--- src/rtl/cpu_mem_sched.sv ---
// cpu_mem_sched: one memory port shared by instruction fetch and load/store,
// with fair arbitration, a watchdog abort and a combined pipeline stall.
module cpu_mem_sched #(
  parameter int ADDR_W  = 32,
  parameter int DATA_W  = 32,
  parameter int TIMEOUT = 255
) (
  input  logic                clk,
  input  logic                rst,
  input  logic                if_req,
  input  logic [ADDR_W-1:0]   if_addr,
  output logic                if_ready,
  output logic                if_err,
  output logic [DATA_W-1:0]   if_rdata,
  input  logic                d_rd,
  input  logic                d_wr,
  input  logic [ADDR_W-1:0]   d_addr,
  input  logic [DATA_W-1:0]   d_wdata,
  input  logic [DATA_W/8-1:0] d_wstrb,
  output logic                d_ready,
  output logic                d_err,
  output logic [DATA_W-1:0]   d_rdata,
  output logic                mem_req,
  output logic                mem_we,
  output logic [ADDR_W-1:0]   mem_addr,
  output logic [DATA_W-1:0]   mem_wdata,
  output logic [DATA_W/8-1:0] mem_wstrb,
  input  logic                mem_ready,
  input  logic [DATA_W-1:0]   mem_rdata,
  output logic                stall
);

  localparam int WDW = (TIMEOUT > 1) ? $clog2(TIMEOUT + 1) : 1;
  localparam logic [WDW-1:0] WD_LAST =
    (TIMEOUT > 0) ? WDW'(TIMEOUT - 1) : '0;

  localparam logic [1:0] IDLE = 2'd0;
  localparam logic [1:0] BUSY = 2'd1;
  localparam logic [1:0] RESP = 2'd2;

  logic [1:0]     state;
  logic           lastGrant;
  logic           owner;
  logic [WDW-1:0] wdCnt;

  logic dReq;
  logic anyReq;
  logic grant;
  logic grantData;
  logic wdExpire;
  logic done;
  logic abort;

  // lastGrant and owner use 1 for the data side, 0 for fetch
  assign dReq      = d_rd | d_wr;
  assign anyReq    = if_req | dReq;
  assign grant     = (state == IDLE) & anyReq;
  assign grantData = dReq & ~(if_req & lastGrant);
  assign wdExpire  = (TIMEOUT != 0) && (wdCnt == WD_LAST);
  assign done      = (state == BUSY) & mem_ready;
  assign abort     = (state == BUSY) & ~mem_ready & wdExpire;
  assign stall     = (if_req & ~if_ready) | (dReq & ~d_ready);

  always_ff @(posedge clk) begin
    if (rst) begin
      state     <= IDLE;
      lastGrant <= 1'b0;
      owner     <= 1'b0;
    end else begin
      unique case (state)
        IDLE: begin
          if (anyReq) begin
            state     <= BUSY;
            owner     <= grantData;
            lastGrant <= grantData;
          end
        end
        BUSY: begin
          if (done | abort) state <= RESP;
        end
        RESP:    state <= IDLE;
        default: state <= IDLE;
      endcase
    end
  end

  // a simultaneous load+store request is issued as a store
  always_ff @(posedge clk) begin
    if (rst) begin
      mem_req   <= 1'b0;
      mem_we    <= 1'b0;
      mem_addr  <= '0;
      mem_wdata <= '0;
      mem_wstrb <= '0;
    end else if (grant) begin
      mem_req   <= 1'b1;
      mem_we    <= grantData & d_wr;
      mem_addr  <= grantData ? d_addr : if_addr;
      mem_wdata <= grantData ? d_wdata : '0;
      mem_wstrb <= (grantData & d_wr) ? d_wstrb : '0;
    end else if (done | abort) begin
      mem_req <= 1'b0;
    end
  end

  always_ff @(posedge clk) begin
    if (rst || state != BUSY) begin
      wdCnt <= '0;
    end else if (TIMEOUT != 0 && !wdExpire) begin
      wdCnt <= wdCnt + 1'b1;
    end
  end

  // an aborted access pulses ready+err but leaves read data untouched
  always_ff @(posedge clk) begin
    if (rst) begin
      if_ready <= 1'b0;
      d_ready  <= 1'b0;
      if_err   <= 1'b0;
      d_err    <= 1'b0;
      if_rdata <= '0;
      d_rdata  <= '0;
    end else begin
      if_ready <= (done | abort) & ~owner;
      d_ready  <= (done | abort) & owner;
      if_err   <= abort & ~owner;
      d_err    <= abort & owner;
      if (done & ~owner) if_rdata <= mem_rdata;
      if (done & owner & ~mem_we) d_rdata <= mem_rdata;
    end
  end

endmodule

--- config.mk ---
export PLATFORM = ihp-sg13g2
export DESIGN_NAME = cpu_mem_sched
export DESIGN_NICKNAME = d
export VERILOG_FILES = /design/src/rtl/cpu_mem_sched.sv
export SDC_FILE = /design/constraint.sdc
export NUM_CORES = 1
export LEC_CHECK = 0
export BUFFER_PORTS_ARGS = -buffer_cell sg13g2_buf_2
export CORE_MARGIN = 35
export CORE_UTILIZATION = 40
export CTS_BUF_LIST = sg13g2_buf_8
export DETAILED_ROUTE_END_ITERATION = 10
export PLACE_DENSITY = 0.73
export SKIP_LAST_GASP = 1
export SYNTH_ARGS = -nofsm -noshare
export SYNTH_HDL_FRONTEND = slang
export SYNTH_SLANG_ARGS = --single-unit
--- constraint.sdc ---
create_clock -name clk -period 2.1 [get_ports clk]
set_input_delay 0.21 -clock clk [delete_from_list [all_inputs] [get_ports clk]]
set_output_delay 0.21 -clock clk [all_outputs]
set_load 0.005 [all_outputs]
### After elaboration in Yosys (flattened, before gate mapping)

Index checks and enable logic that the tools add are counted.

* register bits after elaboration: 149
* latch bits: 0
* RAM bits: 0
* bits in read-only memories: 0
* input port bits: 138
* output and inout bits: 139
* word-level logic and storage cells: 59
* memories: 0

* add/sub/neg operators: 1
* $mul: 0
* div/mod/pow operators: 0
* order comparisons: 0
* equal/unequal tests: 5
* shifts and indexed selects: 0
* mux-type cells: 8
* bitwise gates (word level): 26
* reduce and logical (&&, ||, !) cells: 5

Operator list (number)
* two-way mux 32 bit: 2
* AND 1 bit: 16
* adder 8 x 1 -> 8 bit, second input constant: 1
* == test 8 bit, second input constant: 1
* inverter 1 bit: 6
* two-way mux 2 bit: 2
* two-way mux 4 bit: 1
* != test 2 x 1 -> 1 bit, second input constant: 2
* bitwise OR 1 bit: 4
* case mux 2 bit (2 select lines): 1
* AND reduction 2 bit: 2
* == test 2 x 1 -> 1 bit, second input constant: 1
* logical NOT 2 bit: 1
* two-way mux 1 bit: 2
* != test 2 bit, second input constant: 1
* nonzero test 2 bit: 1
* logical OR 1 bit: 1

### Longest topological paths before layout

Gate-level depths: netlist of run 1.

* depth in word-level cells: 6
* depth in mapped cells: 8
* mapped depth without buffers: 4

### Worst setup path after synthesis of run 1

Ideal clock, no wire load.

* path type: reg2reg
* start: register owner
* end: register d_rdata[10]
* library setup time: 0.128 ns
* arrival: 0.855 ns
* required time: 1.972 ns
* path slack: 1.117 ns
* cell stages (with the launch flop): 7
* buffers on the path: 2
* period minus slack after synthesis: 0.983 ns
* path through: dfrbpq_1 > buf_8 > inv_8 > nor4_2 > buf_8 > nand2_2 > a21oi_2

* cells in the longest elaborated chain, start to end: 2

RTL lines
* start: declaration: line 43 `logic owner;`
* start signal: assignment: line 74 `owner <= grantData;`
* AND 1 bit (2 in a row): line 129 `if (done & owner & ~mem_we) d_rdata <= mem_rdata;`
* end signal: assignment: line 129
* end: declaration: line 22 `output logic [DATA_W-1:0] d_rdata,`

Every way passes these cells.
A chain may end at the register's enable or synchronous reset.

### Final worst setup path of run 1

* start: register owner
* end: register d_rdata[31]

Same word-level chain as after synthesis.

==> results of run 1 <==
[through the flow]
step	hold WS, ns	util (%)	setup slack [ns]	power [mW]	instances
2_1_floorplan	0.271	-	1.12	4.58	851
3_3_place_gp	0.276	53.3	0.722	4.94	1148
3_5_place_dp	0.281	53.3	0.665	4.95	1148
4_1_cts	0.0485	57.4	0.663	7.57	1208
5_1_grt	0.0376	57.4	0.535	7.80	1208
6_report	0.0733	57.4	0.689	7.54	1208
[logic make-up after synthesis]
| kind of cell | after synthesis | share of synthesized area (%) |
|---|---|---|
| buf+inv | 68 | 5.71 |
| flops | 149 | 58.9 |
| simple gates | 274 | 18.3 |
| other cells | 1 | 0.0585 |
| xor+xnor | 7 | 0.820 |
| compound gates | 204 | 16.2 |
[critical path: cells and delay by family (launching register included)]
kind	cells	cell delay, ns
flops	1	0.29
buf+inv	3	0.42
compound gates	1	0.07
simple gates	2	0.49
[synthesized netlist by cell type, types with 7 or more instances]
cell and number:
nand2_2 31, buf_8 7, buf_1 21, nor2_1 11, a21oi_2 30, buf_2 25, dfrbpq_1 149, nand2_1 170
a21oi_1 134, o21ai_1 40, nand3_1 39
[layout make-up]
type / count / area (um^2)
Inverter: 9 / 76.2
Tie cell: 149 / 1080
Multi-Input combinational cell: 485 / 4380
Timing Repair Buffer: 356 / 3090
Clock inverter: 11 / 59.9
Fill cell: 1665 / 12700
Sequential cell: 149 / 7300
Clock buffer: 49 / 1160
[report_power, final]
| part | switching (mW) | internal, mW | total (mW) |
|---|---|---|---|
| Clock | 0.892 | 1.72 | 2.61 |
| Combinational | 0.449 | 0.302 | 0.751 |
| Sequential | 0.0741 | 4.10 | 4.18 |
[registers in the layout, summed over array words and instances, names as in the netlist, 2 cells and up]
name	count
d_rdata	32
mem_addr	32
if_rdata	32
mem_wstrb	4
wdCnt	8
state	2
mem_wdata	32
[metal layers]
metal	global-route usage, %	vias up	share of wire, %	wire (um)
Metal5	0	-	0.0028	1
Metal4	0.294	2	1.8	638
Metal3	13.9	80	50	18000
Metal2	16.9	2740	48	17200
Metal1	-	3329	-	-
[placed cells by master (no fill, tap or decap), types with 4 or more instances in the layout]
| master | count |
|---|---|
| nand4_1 | 4 |
| buf_2 | 281 |
| nor2_1 | 11 |
| a21oi_2 | 30 |
| and2_1 | 4 |
| buf_8 | 49 |
| o21ai_1 | 40 |
| inv_1 | 17 |
| tiehi | 149 |
| nand2_1 | 170 |
| a21oi_1 | 134 |
| buf_1 | 75 |
| nand3_1 | 39 |
| xnor2_1 | 5 |
| nand2_2 | 31 |
| dfrbpq_1 | 149 |
[final timing paths]
check                               endpoint  cells past startpoint         start
worst min-delay path             mem_addr[9]                      3     d_addr[9]
worst max-delay path             d_rdata[31]                      6         owner
worst min register to register  mem_wstrb[3]                      2  mem_wstrb[3]
worst max register to register   d_rdata[31]                      6         owner
==> flow_metrics.env, run 1 <==
export IMPL_die_h_um=246
export IMPL_fmax_mhz=709
export IMPL_pwr_density_cell_nw_per_um2=440
export IMPL_path_max_fanout=8
export IMPL_start_util_pct=41.5
export IMPL_postSynthAreaPerCell_um2=17.6
export IMPL_postRouteAntennaNets=0
export IMPL_cts_setup_buffers=0
export IMPL_startpoint_type="flop"
export IMPL_grt_pass1_wl_um=51500
export IMPL_cts_tree="done"
export IMPL_viasPerCell=5.09
export IMPL_criticalPathCategory="flop to flop"
export IMPL_tightestPinTransition_ns=0.467
export IMPL_fin_skew_ns=0.00764
export IMPL_die_w_um=246
export IMPL_hp_class="input port to flop"
export IMPL_cts_hold_buf=0
export IMPL_finalHoldViolCount=0
export IMPL_rsz0062_at_grt="no"
export IMPL_fin_area_um2=17100
export IMPL_overflow=0
export IMPL_synth_warning_count=1
export IMPL_dp_hpwl_um=30100
export IMPL_track_usage_pct=7.70
export IMPL_drv_fanout=1
export IMPL_cts_repair_resized=0
export IMPL_cp_arrival_ns=1.58
export IMPL_worstSetupEndpointType="flop"
export IMPL_layout_nets=1337
export IMPL_yosysSeqAreaShare_pct=58.9
export IMPL_path_clk_slew_ns=0.03
export IMPL_worstPathRequired_ns=2.27
export IMPL_grt_pass1_vias=6735
export IMPL_antenna_cells=0
export IMPL_placed_cell_area_um2=15900
export IMPL_taps=0
export IMPL_post_drt_wl_per_cell_um=29.6
export IMPL_violations="fanout limit"
export IMPL_ir_drop_mv=4.40
export IMPL_setup_viol=0
export IMPL_cpPeakStageDelay_ns=0.41
export IMPL_synthFlopType="dfrbpq_1"
export IMPL_clk_latency_ns=0.31
export IMPL_fin_crit_ns=1.41
export IMPL_drive_gt1_share_pct=33.1
export IMPL_core_rowCount=45
export IMPL_vias=6151
export IMPL_syn_area_um2=12400
export IMPL_synth_cells=703
export IMPL_power_leakage_nw=891
export IMPL_maxCapViolations=0
export IMPL_grt_max_degree=17
export IMPL_finalMaxSlewViolations=0
export IMPL_outcome="finished, violations left"
export IMPL_cpMaxStageDelayCell="nor4_2"
export IMPL_synth_top_cell_area_share_pct=58.9
export IMPL_area_growth_pct=38.3
export IMPL_max_slew_margin_pct=81.4
export IMPL_antenna_found_initial=0
export IMPL_cts_htree_levels=5
export IMPL_finalWirelength_um=35800
export IMPL_drtIter0Drc=315
export IMPL_drc=0
export IMPL_max_clock_path_buffers=3
export IMPL_synth_area_top_cells="dfrbpq_1, nand2_1, a21oi_1"
export IMPL_fin_tns_setup_ns=0
export IMPL_fin_crit_sh_pct=67.2
export IMPL_clockRootBuffer="buf_8"
export IMPL_clock_sinks=149
export IMPL_ys_types=32
export IMPL_io_buffers=276
export IMPL_drtPass1Iterations=4
export IMPL_reg2reg_setup_slack_ns=0.69
export IMPL_core_um2=29900
export IMPL_die_area_um2=60500
export IMPL_gp_congestion=0.621
export IMPL_synth_top_area_cell="dfrbpq_1"
export IMPL_crit_chain="inv_8 > nor4_2 > buf_1 > buf_2 > nand2_1 > a21oi_1"
export IMPL_synth_seq_cells=149
export IMPL_cts_buffers=49
export IMPL_ios=277
Note: power is estimated with default switching activity, not from simulation.
==> run 2, diff against run 1 <==
- clock period: 2.1 -> 1.4 ns (I/O delays scaled with it)
==> run 2 against run 1 <==
  * The run still ends with fanout limit unresolved
  * Final cell count is 6.5% higher
  * Global-route usage is 0.31 points higher
  * Fmax is 12% higher
  * Critical endpoint is now mem_addr[16]
  * Die area stayed put
  * Sequential cell count stayed put
  * Clock power is 51% higher
  * Register-to-register slack worse by 0.55 ns
  * Hold slack worse by 0.055 ns
  * Combinational power is 74% higher
  * Non-clock buffer count is 78 higher
  * Critical path type unchanged
  * Clock skew is 0.0067 ns higher
==> flow_metrics.env, run 2 (synthesis results as in run 1) <==
export IMPL_cpPeakStageDelay_ns=0.27
export IMPL_finalWirelength_um=38800
export IMPL_criticalPathCategory="flop to flop"
export IMPL_core_rowCount=45
export IMPL_worstSetupEndpointType="flop"
export IMPL_taps=0
export IMPL_die_h_um=246
export IMPL_holdWs_ns=0.0181
export IMPL_path_max_fanout=8
export IMPL_core_um2=29900
export IMPL_io_buffers=276
export IMPL_grt_max_degree=17
export IMPL_cts_tree="done"
export IMPL_setup_viol=0
export IMPL_drc=0
export IMPL_metal3_length_um=18200
export IMPL_worstPathRequired_ns=1.57
export IMPL_hp_class="input port to flop"
export IMPL_clockRootBuffer="buf_8"
export IMPL_area_growth_pct=49.1
export IMPL_postRouteAntennaNets=0
export IMPL_dp_hpwl_um=30200
export IMPL_gp_congestion=0.623
export IMPL_die_w_um=246
export IMPL_fin_skew_ns=0.0143
export IMPL_tightestPinTransition_ns=0.345
export IMPL_grt_pass1_wl_um=53900
export IMPL_drtIter0Drc=398
export IMPL_dp_cells=1154
export IMPL_ir_drop_mv=11.1
export IMPL_outcome="finished, violations left"
export IMPL_ios=277
export IMPL_drive_gt1_share_pct=32.0
export IMPL_overflow=0
export IMPL_crit_chain="nand2_1 > and2_1 > buf_1 > buf_4 > nand2_1 > a21oi_1"
export IMPL_cpMaxStageDelayCell="dfrbpq_1"
export IMPL_crit_top_cell="nand2_1"
export IMPL_fin_crit_ns=1.26
export IMPL_final_common_cell="buf_2"
export IMPL_max_clock_path_buffers=3
export IMPL_fmax_mhz=791
export IMPL_grt_pass1_vias=6974
export IMPL_violations="fanout limit"
export IMPL_rsz0062_at_grt="no"
export IMPL_pwr_density_cell_nw_per_um2=623
export IMPL_power_leakage_nw=857
export IMPL_cp_arrival_ns=1.44
export IMPL_total_power_mw=11.5
export IMPL_wl_metal2_um=19600
export IMPL_antenna_cells=0
export IMPL_path_clk_slew_ns=0.03
export IMPL_viasPerCell=5.20
export IMPL_startpoint_type="flop"
export IMPL_finalMaxSlewViolations=0
export IMPL_layout_nets=1415
export IMPL_fin_tns_setup_ns=0
export IMPL_drtPass1Iterations=4
export IMPL_max_slew_margin_pct=86.2
export IMPL_cts_setup_buffers=0
export IMPL_post_drt_wl_per_cell_um=30.1
export IMPL_drv_fanout=1
export IMPL_maxCapViolations=0
export IMPL_antenna_found_initial=0
export IMPL_fin_crit_sh_pct=90.3
export IMPL_finalHoldViolCount=0
export IMPL_final_cell_mix="buf_2, nand2_1, dfrbpq_1, tiehi, a21oi_1"
export IMPL_track_usage_pct=8.00
export IMPL_clock_sinks=149
export IMPL_metal4_length_um=898
export IMPL_start_util_pct=41.5
export IMPL_final_cells=1286
export IMPL_clk_latency_ns=0.31
export IMPL_vias=6691
export IMPL_cts_htree_levels=5
export IMPL_cts_buffers=49
export IMPL_die_area_um2=60500
## run 2: changes by cell type in the layout (fill, tap and decap cells not counted)
cell,change
dlygate4sd3_1,+72
buf_1,-6
buf_8,+6
buf_2,+4
buf_4,+2
## run 2: final timing paths
check	cells past startpoint	end	startpoint	slack, ns
worst min register to register	2	mem_wdata[28]	mem_wdata[28]	0.29
worst min-delay path	3	mem_wdata[5]	d_wdata[5]	0.02
worst max-delay path	6	mem_addr[16]	owner	0.14
worst max register to register	6	mem_addr[16]	owner	0.14
## run 2: worst max-delay path: cells and delay by family (launching register included)
kind                   cells  cell delay (ns)
DFF                        1             0.27
and+or+nand+nor            3             0.42
AOI/OAI and AO/OA          1             0.10
buffers and inverters      2             0.34
## run 2: area by class of cell
class                      instances  area [um^2]
clock inverter                    11         59.9
fill                            1485        11400
tie                              149         1080
sequential                       149         7300
inverter                           9         76.2
multi-input combinational        485         4380
clock buffer                      49         1160
timing repair buffer             434         4430
## run 2: report_power, final
part | switching, mW | internal, mW
registers | 0.112 | 6.15
logic | 0.723 | 0.590
clock network | 1.36 | 2.58
total | 2.20 | 9.32
## run 2: metrics by stage
step                setup WS (ns)  util [%]  cell area [um^2]
floorplan                   0.417         -             13500
global placement            0.203      53.9             16100
detailed placement          0.176      53.9             16100
CTS                         0.165      60.8             18200
global route               0.0387      61.9             18500
finish                      0.136      61.9             18500
## run 2: repair_timing
| item | CTS | global route |
|---|---|---|
| endpoints found under the hold margin | 56 | 26 |
| hold buffers | 52 | 20 |
| resized for setup | 0 | 0 |
## run 2: routing by layer
| metal | up-vias | track usage (%) | share of wire, % |
|---|---|---|---|
| Metal1 | 3491 | - | - |
| Metal2 | 3045 | 18.6 | 51 |
| Metal3 | 151 | 13.8 | 47 |
| Metal4 | 4 | 0.0909 | 2.3 |
| Metal5 | - | 0 | 0.0077 |
==> run 3, diff against run 2 <==
- PLACE_DENSITY: 0.73 -> 0.67
==> run 3 against run 2 <==
  * The flow still finishes with violations (fanout limit)
  * Setup slack better by 0.052 ns
  * Global-route usage is 0.10 points higher
  * First-iteration DRC count is 9.5% lower
  * Sequential share of layout area is 0.097 points higher
  * Final area is 0.25% lower
  * Largest cell class unchanged
  * Core utilization is 0.15 points lower
  * Register-to-register slack better by 0.05 ns
  * Critical path type unchanged
==> flow_metrics.env, run 3 (synthesis results as in run 1) <==
export IMPL_outcome="finished, violations left"
export IMPL_violations="fanout limit"
export IMPL_pwr_density_cell_nw_per_um2=625
export IMPL_ir_drop_mv=14.2
export IMPL_rsz0062_at_grt="no"
export IMPL_grt_pass1_wl_um=54200
export IMPL_cts_htree_levels=5
export IMPL_cts_tree="done"
export IMPL_path_max_fanout=8
export IMPL_dp_hpwl_um=30300
export IMPL_metal4_length_um=663
export IMPL_holdWs_ns=0.0186
export IMPL_cts_setup_buffers=0
export IMPL_io_buffers=276
export IMPL_die_area_um2=60500
export IMPL_cts_repair_resized=0
export IMPL_final_cell_mix="buf_2, nand2_1, dfrbpq_1, tiehi, a21oi_1"
export IMPL_finalWirelength_um=37900
export IMPL_overflow=0
export IMPL_worstPathRequired_ns=1.59
export IMPL_viasPerCell=5.10
export IMPL_setup_viol=0
export IMPL_core_rowCount=45
export IMPL_taps=0
export IMPL_startpoint_type="flop"
export IMPL_drtIter0Drc=360
export IMPL_antenna_found_initial=0
export IMPL_total_power_mw=11.5
export IMPL_clock_sinks=149
export IMPL_gp_congestion=0.616
export IMPL_clk_latency_ns=0.30
export IMPL_finalMaxSlewViolations=0
export IMPL_drtPass1Iterations=4
export IMPL_wl_metal2_um=18100
export IMPL_cp_arrival_ns=1.40
export IMPL_max_slew_margin_pct=85.8
export IMPL_drc=0
export IMPL_area_growth_pct=48.8
export IMPL_cts_hold_buf=67
export IMPL_utilization_pct=61.7
export IMPL_placed_cell_area_um2=16100
export IMPL_fin_skew_ns=0.00808
export IMPL_maxCapViolations=0
export IMPL_antenna_cells=0
export IMPL_postRouteAntennaNets=0
export IMPL_max_clock_path_buffers=3
export IMPL_hp_class="input port to flop"
export IMPL_die_h_um=246
export IMPL_vias=6511
export IMPL_tightestPinTransition_ns=0.357
export IMPL_track_usage_pct=8.11
export IMPL_drv_fanout=1
export IMPL_final_common_cell="buf_2"
export IMPL_fin_crit_sh_pct=86.6
export IMPL_worstSetupEndpointType="flop"
export IMPL_fmax_mhz=825
export IMPL_metal3_length_um=19100
export IMPL_fin_crit_ns=1.21
export IMPL_grt_pass1_vias=6967
export IMPL_fin_tns_setup_ns=0
export IMPL_cts_buffers=49
export IMPL_core_um2=29900
export IMPL_layout_nets=1406
export IMPL_grt_max_degree=17
export IMPL_clockRootBuffer="buf_8"
export IMPL_criticalPathCategory="flop to flop"
export IMPL_finalHoldViolCount=0
export IMPL_power_leakage_nw=850
export IMPL_post_drt_wl_per_cell_um=29.7
export IMPL_fin_area_um2=18400
export IMPL_drive_gt1_share_pct=33.3
export IMPL_ios=277
export IMPL_path_clk_slew_ns=0.03
export IMPL_start_util_pct=41.5
export IMPL_die_w_um=246
run 3: changes by cell type in the layout (fill, tap and decap cells not counted):
cell   previous run  this run
buf_1            69        47
buf_2           285       297
buf_4             2         4
buf_8            55        54
run 3: final timing paths:
path,endpoint,startpoint,slack (ns),depth (start not counted)
hold / removal,mem_wdata[26],d_wdata[26],0.02,3
setup / recovery,mem_addr[0],owner,0.19,6
setup reg to reg,mem_addr[0],owner,0.19,6
hold reg to reg,mem_wstrb[0],mem_wstrb[0],0.29,2
run 3: area by class of cell:
class | instances | area (um^2)
Sequential cell | 149 | 7300
Clock buffer | 49 | 1160
Tie cell | 149 | 1080
Multi-Input combinational cell | 485 | 4380
Clock inverter | 11 | 59.9
Fill cell | 1518 | 11400
Inverter | 9 | 76.2
Timing Repair Buffer | 425 | 4390
run 3: metrics by stage:
stage | setup WS [ns] | cells
after detailed placement | 0.204 | 1145
after global placement | 0.247 | 1145
after CTS | 0.209 | 1272
final | 0.188 | 1277
after floorplan | 0.417 | 851
after global routing | 0.110 | 1277
run 3: critical path: stages, from the launching register on:
cell and delay, ns:
dfrbpq_1 0.27, nand2_1 0.13, and2_1 0.19, buf_2 0.16, buf_1 0.17, nand2_1 0.10, a21oi_1 0.07
run 3: power by group:
part / switching [mW] / internal, mW
sequential: 0.109 / 6.15
clock: 1.35 / 2.58
combinational: 0.719 / 0.611
run 3: layer usage:
layer	share of wire, %	vias to the layer above	global-route usage, %
Metal5	0.17	-	0
Metal4	1.7	10	0.294
Metal3	50	89	14.7
Metal2	48	2949	17.7
Metal1	-	3463	-
